`src/rtl/riscv_lsu_pkg.sv`:
```
// riscv_lsu_pkg: shared types and constants for the RV32I load/store unit.
//   lsu_state_e  - FSM state encoding
//   F3_*         - RV32I load/store funct3 encodings
//   lsu_req_bad  - flags an illegal or misaligned request
package riscv_lsu_pkg;

  localparam int unsigned XLEN = 32;

  localparam logic [2:0] F3_B  = 3'b000;
  localparam logic [2:0] F3_H  = 3'b001;
  localparam logic [2:0] F3_W  = 3'b010;
  localparam logic [2:0] F3_BU = 3'b100;
  localparam logic [2:0] F3_HU = 3'b101;

  typedef enum logic [2:0] {
    S_IDLE      = 3'd0,
    S_LD_REQ    = 3'd1,
    S_LD_DATA   = 3'd2,
    S_RMW_REQ   = 3'd3,
    S_RMW_MERGE = 3'd4,
    S_ST_WR     = 3'd5,
    S_DONE      = 3'd6
  } lsu_state_e;

  // Unsigned loads have no store counterpart, so BU/HU are illegal for stores.
  function automatic logic lsu_req_bad(input logic       is_store,
                                       input logic [2:0] funct3,
                                       input logic [1:0] addr_lo);
    logic illegal;
    logic misal;
    illegal = 1'b1;
    misal   = 1'b0;
    case (funct3)
      F3_B:  illegal = 1'b0;
      F3_H:  begin illegal = 1'b0;     misal = addr_lo[0];        end
      F3_W:  begin illegal = 1'b0;     misal = (addr_lo != 2'b00); end
      F3_BU: illegal = is_store;
      F3_HU: begin illegal = is_store; misal = addr_lo[0];        end
      default: illegal = 1'b1;
    endcase
    return illegal | misal;
  endfunction

endpackage

```
`src/rtl/riscv_lsu_align.sv`:
```
// riscv_lsu_align: combinational byte-lane logic for the load/store unit.
//   funct3_i     - access size/sign
//   offset_i     - byte offset within the word (addr[1:0])
//   mem_word_i   - word read from memory
//   wdata_i      - right-justified store data
//   load_data_c  - extracted and extended load result
//   store_word_c - mem_word_i with the addressed lane(s) replaced by store data
module riscv_lsu_align
  import riscv_lsu_pkg::*;
(
  input  logic [2:0]      funct3_i,
  input  logic [1:0]      offset_i,
  input  logic [XLEN-1:0] mem_word_i,
  input  logic [XLEN-1:0] wdata_i,
  output logic [XLEN-1:0] load_data_c,
  output logic [XLEN-1:0] store_word_c
);

  logic [7:0]  byte_sel;
  logic [15:0] half_sel;

  // Lane extraction followed by sign or zero extension.
  always_comb begin
    byte_sel    = 8'h00;
    half_sel    = offset_i[1] ? mem_word_i[31:16] : mem_word_i[15:0];
    load_data_c = mem_word_i;
    case (offset_i)
      2'd0:    byte_sel = mem_word_i[7:0];
      2'd1:    byte_sel = mem_word_i[15:8];
      2'd2:    byte_sel = mem_word_i[23:16];
      default: byte_sel = mem_word_i[31:24];
    endcase
    case (funct3_i)
      F3_B:    load_data_c = {{24{byte_sel[7]}}, byte_sel};
      F3_BU:   load_data_c = {24'h000000, byte_sel};
      F3_H:    load_data_c = {{16{half_sel[15]}}, half_sel};
      F3_HU:   load_data_c = {16'h0000, half_sel};
      default: load_data_c = mem_word_i;
    endcase
  end

  // Read-modify-write merge; a full word simply replaces the memory word.
  always_comb begin
    store_word_c = mem_word_i;
    case (funct3_i)
      F3_B: begin
        case (offset_i)
          2'd0:    store_word_c[7:0]   = wdata_i[7:0];
          2'd1:    store_word_c[15:8]  = wdata_i[7:0];
          2'd2:    store_word_c[23:16] = wdata_i[7:0];
          default: store_word_c[31:24] = wdata_i[7:0];
        endcase
      end
      F3_H: begin
        if (offset_i[1]) store_word_c[31:16] = wdata_i[15:0];
        else             store_word_c[15:0]  = wdata_i[15:0];
      end
      default: store_word_c = wdata_i;
    endcase
  end

endmodule

```
`src/rtl/riscv_lsu.sv`:
```
// riscv_lsu: multi-cycle RV32I load/store unit on a word-wide memory with
// 1-cycle synchronous read and no byte enables (sub-word stores use RMW).
//   clk, rst               - clock, synchronous active-high reset
//   start, is_store,
//   funct3, addr, wdata    - request, sampled only while idle
//   busy, done, err, rdata - status and load result
//   dAddress, MemRead,
//   MemWrite, dWriteData,
//   dReadData              - memory interface
module riscv_lsu
  import riscv_lsu_pkg::*;
#(
  parameter int unsigned PRINT_LSU_TRANSACTIONS = 0
) (
  input  logic            clk,
  input  logic            rst,
  input  logic            start,
  input  logic            is_store,
  input  logic [2:0]      funct3,
  input  logic [XLEN-1:0] addr,
  input  logic [XLEN-1:0] wdata,
  output logic            busy,
  output logic            done,
  output logic            err,
  output logic [XLEN-1:0] rdata,
  output logic [XLEN-1:0] dAddress,
  output logic            MemRead,
  output logic            MemWrite,
  output logic [XLEN-1:0] dWriteData,
  input  logic [XLEN-1:0] dReadData
);

  lsu_state_e      state_q, state_d;
  logic            is_store_q, is_store_d;
  logic [2:0]      funct3_q, funct3_d;
  logic [XLEN-1:0] addr_q, addr_d;
  logic [XLEN-1:0] wdata_q, wdata_d;
  logic [XLEN-1:0] rdata_q, rdata_d;
  logic            err_d;
  logic            busy_q, done_q, err_q, mem_read_q, mem_write_q;
  logic [XLEN-1:0] d_address_q, d_write_data_q;
  logic [XLEN-1:0] write_word_d;
  logic [XLEN-1:0] load_data_c;
  logic [XLEN-1:0] store_word_c;

  riscv_lsu_align u_align (
    .funct3_i     (funct3_q),
    .offset_i     (addr_q[1:0]),
    .mem_word_i   (dReadData),
    .wdata_i      (wdata_q),
    .load_data_c  (load_data_c),
    .store_word_c (store_word_c)
  );

  // Next-state, request latch and result update.
  always_comb begin
    state_d    = state_q;
    is_store_d = is_store_q;
    funct3_d   = funct3_q;
    addr_d     = addr_q;
    wdata_d    = wdata_q;
    rdata_d    = rdata_q;
    err_d      = 1'b0;
    case (state_q)
      S_IDLE: begin
        if (start) begin
          is_store_d = is_store;
          funct3_d   = funct3;
          addr_d     = addr;
          wdata_d    = wdata;
          if (lsu_req_bad(is_store, funct3, addr[1:0])) begin
            state_d = S_DONE;
            err_d   = 1'b1;
          end else if (!is_store) begin
            state_d = S_LD_REQ;
          end else if (funct3 == F3_W) begin
            state_d = S_ST_WR;
          end else begin
            state_d = S_RMW_REQ;
          end
        end
      end
      S_LD_REQ:    state_d = S_LD_DATA;
      S_LD_DATA: begin
        rdata_d = load_data_c;
        state_d = S_DONE;
      end
      S_RMW_REQ:   state_d = S_RMW_MERGE;
      S_RMW_MERGE: state_d = S_ST_WR;
      S_ST_WR:     state_d = S_DONE;
      S_DONE:      state_d = S_IDLE;
      default:     state_d = S_IDLE;
    endcase
  end

  // A full-word store goes straight from IDLE, so take the live wdata input.
  assign write_word_d = (state_q == S_IDLE) ? wdata : store_word_c;

  // State and registered outputs, all derived from the next state.
  always_ff @(posedge clk) begin
    if (rst) begin
      state_q        <= S_IDLE;
      is_store_q     <= 1'b0;
      funct3_q       <= 3'b000;
      addr_q         <= '0;
      wdata_q        <= '0;
      rdata_q        <= '0;
      busy_q         <= 1'b0;
      done_q         <= 1'b0;
      err_q          <= 1'b0;
      mem_read_q     <= 1'b0;
      mem_write_q    <= 1'b0;
      d_address_q    <= '0;
      d_write_data_q <= '0;
    end else begin
      state_q        <= state_d;
      is_store_q     <= is_store_d;
      funct3_q       <= funct3_d;
      addr_q         <= addr_d;
      wdata_q        <= wdata_d;
      rdata_q        <= rdata_d;
      busy_q         <= (state_d != S_IDLE);
      done_q         <= (state_d == S_DONE);
      err_q          <= err_d;
      mem_read_q     <= (state_d == S_LD_REQ) || (state_d == S_RMW_REQ);
      mem_write_q    <= (state_d == S_ST_WR) && is_store_d;
      d_address_q    <= (state_d != S_IDLE) ? {addr_d[XLEN-1:2], 2'b00} : '0;
      d_write_data_q <= (state_d == S_ST_WR) ? write_word_d : '0;
    end
  end

  assign busy       = busy_q;
  assign done       = done_q;
  assign err        = err_q;
  assign rdata      = rdata_q;
  assign MemRead    = mem_read_q;
  assign MemWrite   = mem_write_q;
  assign dAddress   = d_address_q;
  assign dWriteData = d_write_data_q;

`ifndef SYNTHESIS
  // Optional transaction trace, printed in the cycle done is high.
  if (PRINT_LSU_TRANSACTIONS != 0) begin : g_print
    always @(posedge clk) begin
      if (done_q) begin
        $display("%0t lsu %s addr=%h data=%h err=%b", $time,
                 is_store_q ? "st" : "ld", addr_q,
                 is_store_q ? wdata_q : rdata_q, err_q);
      end
    end
  end
`endif

endmodule
```
`config.mk`:
```
export PLATFORM = ihp-sg13g2
export DESIGN_NAME = riscv_lsu
export DESIGN_NICKNAME = d
export VERILOG_FILES = /design/src/rtl/riscv_lsu_pkg.sv /design/src/rtl/riscv_lsu_align.sv /design/src/rtl/riscv_lsu.sv
export SDC_FILE = /design/constraint.sdc
export NUM_CORES = 1
export LEC_CHECK = 0
export BUFFER_PORTS_ARGS = -buffer_cell sg13g2_buf_1
export CAP_MARGIN = 10
export CORE_UTILIZATION = 30
export CTS_BUF_LIST = sg13g2_buf_16
export DETAILED_ROUTE_END_ITERATION = 16
export GPL_TIMING_DRIVEN = 0
export PLACE_DENSITY = 0.59
export SLEW_MARGIN = 20
export SYNTH_ARGS = -nofsm -noshare
export SYNTH_HDL_FRONTEND = slang
export SYNTH_HIERARCHICAL = 1
export SYNTH_SLANG_ARGS = --single-unit
```
`constraint.sdc`:
```
create_clock -name clk -period 1.5 [get_ports clk]
set_input_delay 0.15 -clock clk [delete_from_list [all_inputs] [get_ports clk]]
set_output_delay 0.15 -clock clk [all_outputs]
set_load 0.005 [all_outputs]
```
==> results by stage, run 1 <==
STA:
- The measured slew at the worst slew-check pin is 0.297 ns.
- The number of max-fanout violations in the final report is 1.
- The worst-case clock skew is 0.0147 ns.
- The number of max-slew violations in the final report is 0.
- The final worst setup slack is 0.0641 ns.
- The hold violation total from the final report is 0.
- In the finished design, the share of the clock period the worst path needs comes to 0.957.
- For the final routed database, the setup TNS stands at 0 ns.
- Setup violations remaining at the end of the flow were counted as 0.
- The routed design could run at a clock period as short as 1.44 ns.
- The worst slew margin relative to its limit is 0.882.
- Timing would allow up to 696 MHz.

Clocking:
- The maximum number of buffers from clock root to sink is 3.
- The H-tree level count is 5.
- The TritonCTS clock tree is built.
- The worst-skew pair later-pin latency is 0.30 ns.
- In this run, CTS created clock tree buffers numbering 49.
- The cell at the root of the clock tree is sg13g2_buf_16.
- Counting every sink on the clock net gives 170.
- The register clock-pin slew on the reported worst setup and hold paths is 0.02 ns.

Critical path:
- Along the worst path, the maximum fanout reaches 8.
- The startpoint type of the worst setup path is a register.
- The critical path start-end classification is register to register.
- In this run the critical register-to-register path is captured at dWriteData[15].
- The critical path starts at state_q[2].
- The endpoint required time on the critical path is 1.64 ns.
- STA puts the critical path data arrival time at 1.57 ns.
- The worst register-to-register path begins at state_q[2].
- The endpoint of the worst setup timing path is dWriteData[15].
- The critical path endpoint category is a register.
- Measured in cells, the most critical reg-to-reg path has a length of 8.
- The setup check on the worst reg-to-reg path leaves a slack of 0.06 ns.

Synth:
- The number of flip-flops and latches in the synthesized netlist is 170.
- The total number of yosys warnings is 4.
- The number of instances in the synthesized netlist is 912.
- Each instance of the synthesized netlist takes up on average 16.4 sq um.
- The cell area that synthesis handed to floorplanning was 0.0149 sq mm.
- Synthesis instantiated 33 different standard cells from the library.
- Of the synthesized area, sequential elements account for 0.558.

Cells and area:
- The library cell used most frequently in the layout, excluding fill and tap cells, is sg13g2_buf_1.
- From synthesis to final layout, the design area changed by 39.1%.
- After filler insertion, the fill cell instance count of the layout stands at 3,007.
- The post-layout instance count excluding filler cells is 1,426.
- At the end of the flow the core is filled with cells to 0.425.
- The library cells used most frequently in the layout, excluding fill and tap cells, are 305 x sg13g2_buf_1, 299 x sg13g2_nand2_1, 170 x sg13g2_tiehi, 167 x sg13g2_dfrbpq_1, 132 x sg13g2_a21oi_1.
- In the final layout, the share of cells above drive strength 1 is 0.0764.
- The total inserted antenna cells is 0.
- The net count of the finished layout is 1,521.

Placed design:
- The sum of net half-perimeters after detailed placement is 32.7 mm.
- The pre-CTS setup slack is -0.323 ns.
- In this run, placement finished with an instance count of 1,341.
- The placer's final routability congestion estimate is 0.553.
- The count of input and output buffers is 200.

Floorplan:
- The starting utilization of the core area is 0.306.
- The vertical die dimension is 258 um.
- The floorplan step defined a die boundary enclosing 0.0666 sq mm.
- The number of tap cells inserted is 0.
- Measured along the x axis, the die boundary spans 258 um.
- In this run the count of I/O pins placed on the die edge is 204.
- The core area is 0.0488 sq mm.
- After floorplanning, the core was divided into 58 placement rows.

Worst hold path:
- The min-delay analysis places its worst path in the category primary input to register.

GRT:
- The number of antenna violations at the first check in global routing came to 0.
- The Metal4 usage in global routing is 0.000324.
- The all-layer global routing usage is 0.0798.
- The Metal3 track demand over resource is 0.141.
- The first global-routing pass estimated 59.7 mm of wire.
- Entering global routing, the biggest net connects 17 pins.
- The number of global-route vias before repair came to 7,967.
- For this run the aggregate overflow at the end of global routing stands at 0.
- The fraction of Metal2 tracks used by global routing is 0.181.
- The most used routing layer is Metal2.

Run status:
- The run finished, with violations left.
- The final reports fail on max-fanout violations.

Run:
- Across the run, the number of max-cap violations was 0.

Drt:
- The remaining number of nets flagged by the antenna check after routing is 0.
- The detailed-router iteration count before antenna repair is 5.
- The post-detailed-route DRC marker count is 0.
- The total routed wirelength is 40.8 mm.
- The average wire length per cell after detail routing is 28.6 um.
- The vias after detailed routing is 7,677.
- For this block, the initial DRC count from the detailed router was 377.
- In the routed layout, each cell is associated on average with a via count of 5.38.

Power:
- The maximum VDD drop is 13.9 mV.
- The power density over the cells is 748 mW/mm^2.
- Total power for the finished layout comes to 15.5 mW.
- The static leakage power is 1880 nW.
## area by class of cell
cell class                      count  area (sq um)  share of cell area
Sequential cell                   170          8330               0.401
Multi-Input combinational cell    647          5840               0.281
Timing Repair Buffer              287          2320               0.111
Clock buffer                       49          2220               0.107
Tie cell                          172          1250              0.0601
Buffer                             68           633              0.0305
Inverter                           23           125             0.00603
Clock inverter                     10          54.4             0.00262
## flip-flops by register name, summed over array words and instances, names as in the netlist, 3 cells and up
signal      flops
state_q         3
rdata          32
dWriteData     32
funct3_q        3
dAddress       30
wdata_q        32
addr_q         32
## critical path: stages, from the launching register on
cell and delay (ns):
sg13g2_dfrbpq_1 0.21, sg13g2_buf_2 0.10, sg13g2_buf_2 0.13, sg13g2_nand2b_1 0.10
sg13g2_nand3b_1 0.08, sg13g2_buf_1 0.20, sg13g2_buf_1 0.13, sg13g2_buf_1 0.16
sg13g2_a21oi_1 0.16
## layer usage
metal | vias up | wire length (um)
Metal1 | 4024 | -
Metal2 | 3464 | 19400
Metal3 | 185 | 20000
Metal4 | 4 | 1300
Metal5 | - | 33
## cell families after synthesis
logic type	Yosys count	synth area share
simple gates	395	0.208
compound gates	225	0.146
flops	170	0.558
buf+inv	93	0.0526
mux	27	0.0341
other cells	2	0.000972
## cells in the mapped netlist (all sizes together)
cell | count | share of area
a21o | 14 | 0.012
a21oi | 136 | 0.083
a221oi | 3 | 0.0029
a22oi | 43 | 0.031
and2 | 32 | 0.019
buf | 70 | 0.044
dfrbpq | 170 | 0.56
inv | 23 | 0.0084
mux2 | 26 | 0.032
mux4 | 1 | 0.0026
nand2 | 300 | 0.15
nand2b | 6 | 0.0036
nand3 | 8 | 0.0049
nand3b | 3 | 0.0026
nand4 | 2 | 0.0015
nor2 | 8 | 0.0041
nor2b | 14 | 0.0087
nor3 | 7 | 0.0057
nor4 | 5 | 0.0051
o21ai | 29 | 0.018
or2 | 8 | 0.0049
or3 | 2 | 0.0017
tiehi | 1 | 0.00049
tielo | 1 | 0.00049
## worst min path at each step
stage                                 to  slack (ns)  startpoint  cells after the start
after floorplan            dWriteData[0]        0.25    wdata[0]                      2
after global placement         rdata[22]        0.29   rdata[22]                      2
after detailed placement       rdata[21]        0.29   rdata[21]                      2
after CTS                     wdata_q[4]      0.0006    wdata[4]                      3
after global routing      dWriteData[16]       0.002   wdata[16]                      3
final                         addr_q[31]        0.04         rst                      2
## report_power, final
part,internal [mW],switching (mW)
combinational,0.857,1.25
sequential,6.72,0.118
clock,4.75,1.84
total,12.3,3.21
## per-stage QoR
step / area (sq um) / hold slack [ns]
after floorplan: 16200 / 0.254
after global placement: 17600 / 0.285
after detailed placement: 18000 / 0.290
after CTS: 20600 / 0.000574
after global routing: 20800 / 0.00210
final: 20800 / 0.0353
## timing repair
action,4_1_cts,5_1_grt
hold buffers,8,1
gates resized for setup,17,23
setup endpoints to repair,74,59
setup buffers,5,14
pin swaps,2,7
hold endpoints to repair,11,1
No activity file was read; power rests on OpenSTA's default activity.
==> run 2: changes to the inputs <==
Settings changed: CORE_MARGIN from default to 20, CTS_BUF_LIST sg13g2_buf_16 to sg13g2_buf_4 sg13g2_buf_8.
==> run 2 against run 1 <==
  * The run still ends with max-fanout violations unresolved
  * Flip-flop and latch count unchanged
  * Worst setup slack worse by 0.023 ns
  * First-iteration DRC count up 2.1%
  * Combinational power about the same
  * Utilization is 2.2 points lower
  * Register-to-register slack got worse by 0.02 ns
  * Global-route usage is 0.15 points lower
==> results by stage, run 2 (synthesis results as in run 1) <==
Critical path:
- The largest stage delay on the critical path is 0.25 ns.
- The cell that appears most often on the critical path is sg13g2_buf_1.
- The slowest library cell on the worst path is sg13g2_buf_1.
- Data on the critical path arrives at its endpoint at 1.63 ns.
- The critical path is of the register to register type.
- The startpoint type of the worst setup path is a register.
- At the worst endpoint, the required time is 1.67 ns.
- The critical path goes through buf_16 -> buf_1 -> buf_1 -> o21ai_1 -> buf_1 -> mux2_1 -> nand2_1 -> a21oi_1.
- The maximum net fanout on the critical path is 8.
- The critical path endpoint category is a register.

Drt:
- The detailed router's first-iteration violation count is 385.
- Before antenna repair, the detailed router went through 4 iterations.
- The post-detailed-route DRC marker count is 0.
- The number of vias per cell after detailed routing is 5.32.
- Summed over all nets, wire length on Metal3 after detailed routing comes to 20.2 mm.
- The sum of routed wire segments on Metal2 is 20.0 mm.
- The remaining number of nets flagged by the antenna check after routing is 0.
- Dividing the detail-routed wire length by the instance count gives 28.9 um.
- The routed layout has 7,597 vias.
- The wire length on Metal4 is 1.04 mm.
- Summed over all layers, the routed wires come to 41.3 mm.

Power:
- The maximum VDD drop is 18.2 mV.
- Power comes to 12.8 mW.
- The static leakage power is 1900 nW.
- For this design the ratio of total power to cell area is 652 mW/mm^2.

Floorplan:
- The core area is 0.0488 sq mm.
- Measured along the x axis, the die boundary spans 263 um.
- The starting utilization of the core area is 0.306.
- The die is 263 um tall.
- In this run the core area contains 58 standard-cell rows.
- The flow inserted 0 tap cells.
- Pin placement for this block handled 204 I/O pins.
- The floorplan step defined a die boundary enclosing 0.0692 sq mm.

Placed design:
- The cell area after placement is 0.0180 sq mm.
- Before CTS, the worst setup slack after placement is -0.324 ns.
- The count of buffers added on input and output ports is 200.
- The placer's final routability congestion estimate is 0.570.
- The sum of net half-perimeters after detailed placement is 33.3 mm.

Clocking:
- At the later pin of the worst-skew pair, clock insertion delay measures 0.31 ns.
- The register clock-pin slew on the reported worst setup and hold paths is 0.03 ns.
- The number of sinks handled by clock tree synthesis is 170.
- In this run the clock root is driven by a sg13g2_buf_8.
- The maximum number of buffers from clock root to sink is 3.
- The number of clock buffers added by TritonCTS is 49.
- The H-tree level count is 5.
- TritonCTS built the clock tree.

GRT:
- The global-route wire length before repair is 60.4 mm.
- The residual overflow from global routing is 0.
- The number of antenna violations at the first check in global routing was 0.
- The maximum number of pins on one net before global-route repair is 17.
- The number of global-route vias before repair came to 8,055.
- The all-layer global routing usage is 0.0783.

Cells and area:
- The final core utilization is 0.403.
- The total non-filler cell area in the finished layout is 0.0197 sq mm.
- After the last flow step, the layout net total stands at 1,523.
- Relative to the synthesized area, the layout overhead comes to 31.9%.
- The commonest non-fill, non-tap cell in the layout is sg13g2_buf_1.
- The fraction of final layout cells with drive strength greater than 1 is 0.0777.
- The number of antenna diodes in the final layout is 0.
- The top cell types in the final layout, fill and taps aside, are 304 x sg13g2_buf_1, 299 x sg13g2_nand2_1, 170 x sg13g2_tiehi, 169 x sg13g2_dfrbpq_1, 134 x sg13g2_a21oi_1.

STA:
- Setup slack closes at 0.0407 ns.
- The worst slew margin relative to its limit is 0.890.
- The worst-case clock skew is 0.0154 ns.
- The minimum clock period after layout is 1.46 ns.
- The setup-violating endpoint count in the final report is 0.
- The worst hold slack across all endpoints is 0.0267 ns.
- The number of max-slew violations in the final report is 0.
- In the finished design, the share of the clock period the worst path needs comes to 0.973.
- The hold violation total from the final report is 0.
- At the pin with the least slew margin, the transition time is 0.277 ns.
- The number of max-fanout violations in the final report came to 1.
- Derived from the worst setup path, the maximum achievable clock frequency is 685 MHz.

Worst hold path:
- The min-delay analysis places its worst path in the category primary input to register.

Run status:
- The final reports fail on max-fanout violations.
- The flow ran to the end, but the final reports show violations.

Run:
- The number of max-capacitance violations reported is 0.
[run 2: final cells by class]
cell class                      count  area, sq um
Buffer                             68          640
Clock buffer                       49         1160
Clock inverter                     10         54.4
Fill cell                        3134        29100
Inverter                           23          125
Multi-Input combinational cell    647         5830
Sequential cell                   170         8330
Tie cell                          172         1250
Timing Repair Buffer              289         2310
[run 2: final timing paths]
check                  from       endpoint  slack (ns)  depth (start not counted)
hold / removal    wdata[24]    wdata_q[24]        0.03                          3
hold reg to reg   rdata[16]      rdata[16]        0.29                          2
setup / recovery  addr_q[1]  dWriteData[7]        0.04                          8
setup reg to reg  addr_q[1]  dWriteData[7]        0.04                          8
[run 2: per-layer routing]
metal   track usage  part of all wire
Metal5            0           0.00058
Metal3        0.137              0.49
Metal4     0.000377             0.025
Metal2        0.180              0.49
[run 2: through the flow]
step / std cells / TNS (ns)
finish: 1428 / 0
global route: 1428 / -0.142
CTS: 1410 / -0.0129
detailed placement: 1341 / -9.96
global placement: 1282 / -0.627
floorplan: 1082 / 0
[run 2: where the power goes]
group,switching [mW],internal [mW],total (mW)
Clock,1.45,2.41,3.87
Combinational,1.26,0.874,2.14
Sequential,0.117,6.71,6.83
[run 2: critical path: cells and delay by family, from the launching register on]
kind	cells	cell delay, ns
flops	1	0.21
buf+inv	4	0.61
mux	1	0.23
simple gates	1	0.04
compound gates	2	0.23
[run 2: timing repair]
action                                  4_1_cts  5_1_grt
hold endpoints to repair                      5        0
pin swaps                                     3        9
hold buffers                                  5        0
endpoints found under the setup margin       84       98
resized for setup                            14       31
setup buffers                                 5       20
==> run 3: changes to the inputs <==
Settings changed: BUFFER_PORTS_ARGS -buffer_cell sg13g2_buf_1 to -buffer_cell sg13g2_buf_2, RECOVER_POWER from default to 50.
==> run 3 against run 2 <==
  * The run still ends with max-fanout violations unresolved
  * Worst hold slack got worse by 0.0034 ns
  * Clock skew down 0.0019 ns
  * First-iteration DRC count fell by 7.8%
  * Die area unchanged
  * Clock-buffer cell count is the same
  * Critical path depth rose by 5
  * Final area increased by 1.4%
  * Cell count grew 0.14%
==> results by stage, run 3 (synthesis results as in run 1) <==
Cells and area:
- The fraction of final layout cells with drive strength greater than 1 is 0.145.
- The area growth from synthesis to layout is 33.7%.
- The total non-filler cell area in the finished layout is 0.0200 sq mm.
- Fill cells in the final layout number 3,108.
- In the layout the commonest cells are 299 x sg13g2_nand2_1, 205 x sg13g2_buf_1, 170 x sg13g2_tiehi, 169 x sg13g2_dfrbpq_1, 132 x sg13g2_a21oi_1.
- The library cell used most frequently in the layout, excluding fill and tap cells, is sg13g2_nand2_1.
- The post-layout instance count excluding filler cells is 1,430.
- The repair_antennas step left the layout with diodes totalling 0.
- After the last flow step, the layout net total stands at 1,525.

STA:
- The worst slew margin relative to its limit is 0.892.
- The setup-violating endpoint count in the final report is 0.
- The share of the cycle needed by the critical path after routing is 0.971.
- The number of max-fanout violations in the final report is 1.
- The hold violation total from the final report came to 0.
- The final total negative setup slack is 0 ns.
- The worst path needs 1.46 ns of the cycle, external delays included.
- Static timing analysis puts the maximum clock frequency at 686 MHz.
- On the final layout, the worst clock skew is 0.0135 ns.
- The number of max-slew violations in the final report is 0.
- At the pin with the least slew margin, the transition time is 0.272 ns.
- Hold timing on the final database bottoms out at a slack of 0.0233 ns.

Critical path:
- Walking the worst path, the cells encountered are buf_8 -> buf_16 -> mux4_1 -> nand3b_1 -> buf_4 -> buf_8 -> and2_1 -> buf_8 -> buf_16 -> buf_8 -> o21ai_1 -> nand2_1 -> a21oi_2.
- The critical path is of the register to register type.
- The startpoint type of the worst setup path is a register.
- The largest individual stage delay along the critical path comes from the cell sg13g2_mux4_1.
- Counting stages on the worst path, the most repeated cell is sg13g2_buf_8.
- The count of buffer and inverter cells on the critical path is 7.
- The critical path endpoint category is a register.
- At the worst endpoint, the required time is 1.68 ns.
- The largest stage delay on the critical path is 0.21 ns.
- Broken down by cell family, the worst path's largest delay share belongs to buffers and inverters.
- The worst path arrival time is 1.64 ns.
- The maximum net fanout on the critical path is 8.

Power:
- The cell internal power dissipation is 10.0 mW.
- Of the total power, the share spent switching nets is 0.220.
- The static leakage power is 1890 nW.
- The combinational share of power is 0.170.
- The worst-case IR drop observed on VDD is 18.4 mV.
- The proportion of power drawn by the clock network is 0.300.
- The share of total power dissipated in sequential elements is 0.531.
- The power density over the cells is 644 mW/mm^2.
- Summed over all nets, the switching power comes to 2.82 mW.

Drt:
- In this run the remaining antenna-violating nets after routing total 0.
- Across all layers, the routed design uses 7,678 vias.
- The detailed-router iteration count before antenna repair is 5.
- In the routed design, unresolved DRC markers number 0.
- In the detailed route, the total length drawn on Metal4 is 1.20 mm.
- For this block, the initial DRC count from the detailed router was 355.
- Using the TritonRoute via totals, the vias-per-cell ratio works out to 5.37.
- The average wire length per cell after detail routing is 29.0 um.
- Wire segments on Metal3 add up to 20.4 mm in the final route.
- The sum of routed wire segments on Metal2 is 19.8 mm.
- The total routed wirelength is 41.5 mm.

GRT:
- The total overflow left after global routing is 0.
- The maximum number of pins on one net before global-route repair is 17.
- The first global-routing pass estimated 59.8 mm of wire.
- In the global route stage, overall resource usage came out at 0.0778.
- The number of antenna violations at the first check in global routing is 0.
- The number of global-route vias before repair is 7,950.

Worst hold path:
- The classification of the worst-slack hold path is primary input to register.

Floorplan:
- The core area is 0.0488 sq mm.
- The number of tap cells inserted is 0.
- The horizontal die dimension is 263 um.
- The initialized floorplan defines 58 standard-cell rows.
- The floorplan step set the die height to 263 um.
- The floorplan step defined a die boundary enclosing 0.0692 sq mm.
- The number of ports placed on the die boundary is 204.
- The starting utilization of the core area is 0.306.

Placed design:
- The number of placed instances, taps included, is 1,341.
- The count of input and output buffers is 200.
- Routability-driven placement finished with a final weighted congestion of 0.572.
- Once detailed placement completed, the half-perimeter wirelength came to 33.5 mm.
- The cell area after placement is 0.0184 sq mm.

Run status:
- The run finished, with violations left.
- The final reports fail on max-fanout violations.

Clocking:
- The number of clock buffers added by TritonCTS is 49.
- In this run the clock root is driven by a sg13g2_buf_8.
- TritonCTS built the clock tree.
- CTS saw 170 sinks.
- The worst-skew pair later-pin latency is 0.31 ns.
- The register clock-pin slew on the reported worst setup and hold paths is 0.03 ns.
- The maximum number of buffers from clock root to sink is 3.
- The H-tree level count is 5.

Run:
- The number of max-capacitance violations reported is 0.
## run 3: metrics by stage
stage	setup slack [ns]	utilization	power (mW)
2_1_floorplan	0.348	-	8.05
3_3_place_gp	-0.00175	0.368	8.81
3_5_place_dp	-0.310	0.377	8.95
4_1_cts	0.00196	0.406	12.9
5_1_grt	-0.0122	0.409	13.4
6_report	0.0431	0.409	12.9
## run 3: worst paths after layout
check / from / endpoint / slack, ns / cells past startpoint
worst max-delay path: addr_q[1] / rdata[20] / 0.04 / 13
worst min register to register: rdata[16] / rdata[16] / 0.29 / 2
worst min-delay path: wdata[19] / wdata_q[19] / 0.02 / 3
worst max register to register: addr_q[1] / rdata[20] / 0.04 / 13
## run 3: power by group through the flow
stage | registers, mW | clock network [mW] | logic, mW
CTS | 6.83 | 3.92 | 2.12
floorplan | 6.86 | 0 | 1.19
detailed placement | 6.88 | 0 | 2.07
finish | 6.82 | 3.86 | 2.18
global route | 6.85 | 4.11 | 2.40
global placement | 6.87 | 0 | 1.94
## run 3: cell type report
cell class,count,area [sq um],area share
Sequential cell,170,8330,0.417
Multi-Input combinational cell,647,5830,0.292
Timing Repair Buffer,289,2560,0.128
Tie cell,172,1250,0.0625
Clock buffer,49,1160,0.0579
Buffer,70,670,0.0335
Inverter,23,125,0.00627
Clock inverter,10,54.4,0.00273
## run 3: repair_timing
item                                    in CTS  in global routing
gates resized for setup                     14                 25
cloned                                       0                  0
endpoints found under the setup margin      83                 93
hold endpoints to repair                     6                  3
hold buffers                                 6                  3
setup buffers                                5                 16
pin swaps                                    3                  5
## run 3: tightest hold or removal path, delay by kind of cell
family          cells  cell delay (ns)
compound gates      1             0.05
simple gates        1             0.03
buf+inv             1             0.06
## run 3: layer usage
metal	up-vias	share of wire	global-route usage
Metal1	4027	-	-
Metal2	3464	0.48	0.176
Metal3	183	0.49	0.139
Metal4	4	0.029	0
Metal5	-	0.0014	0
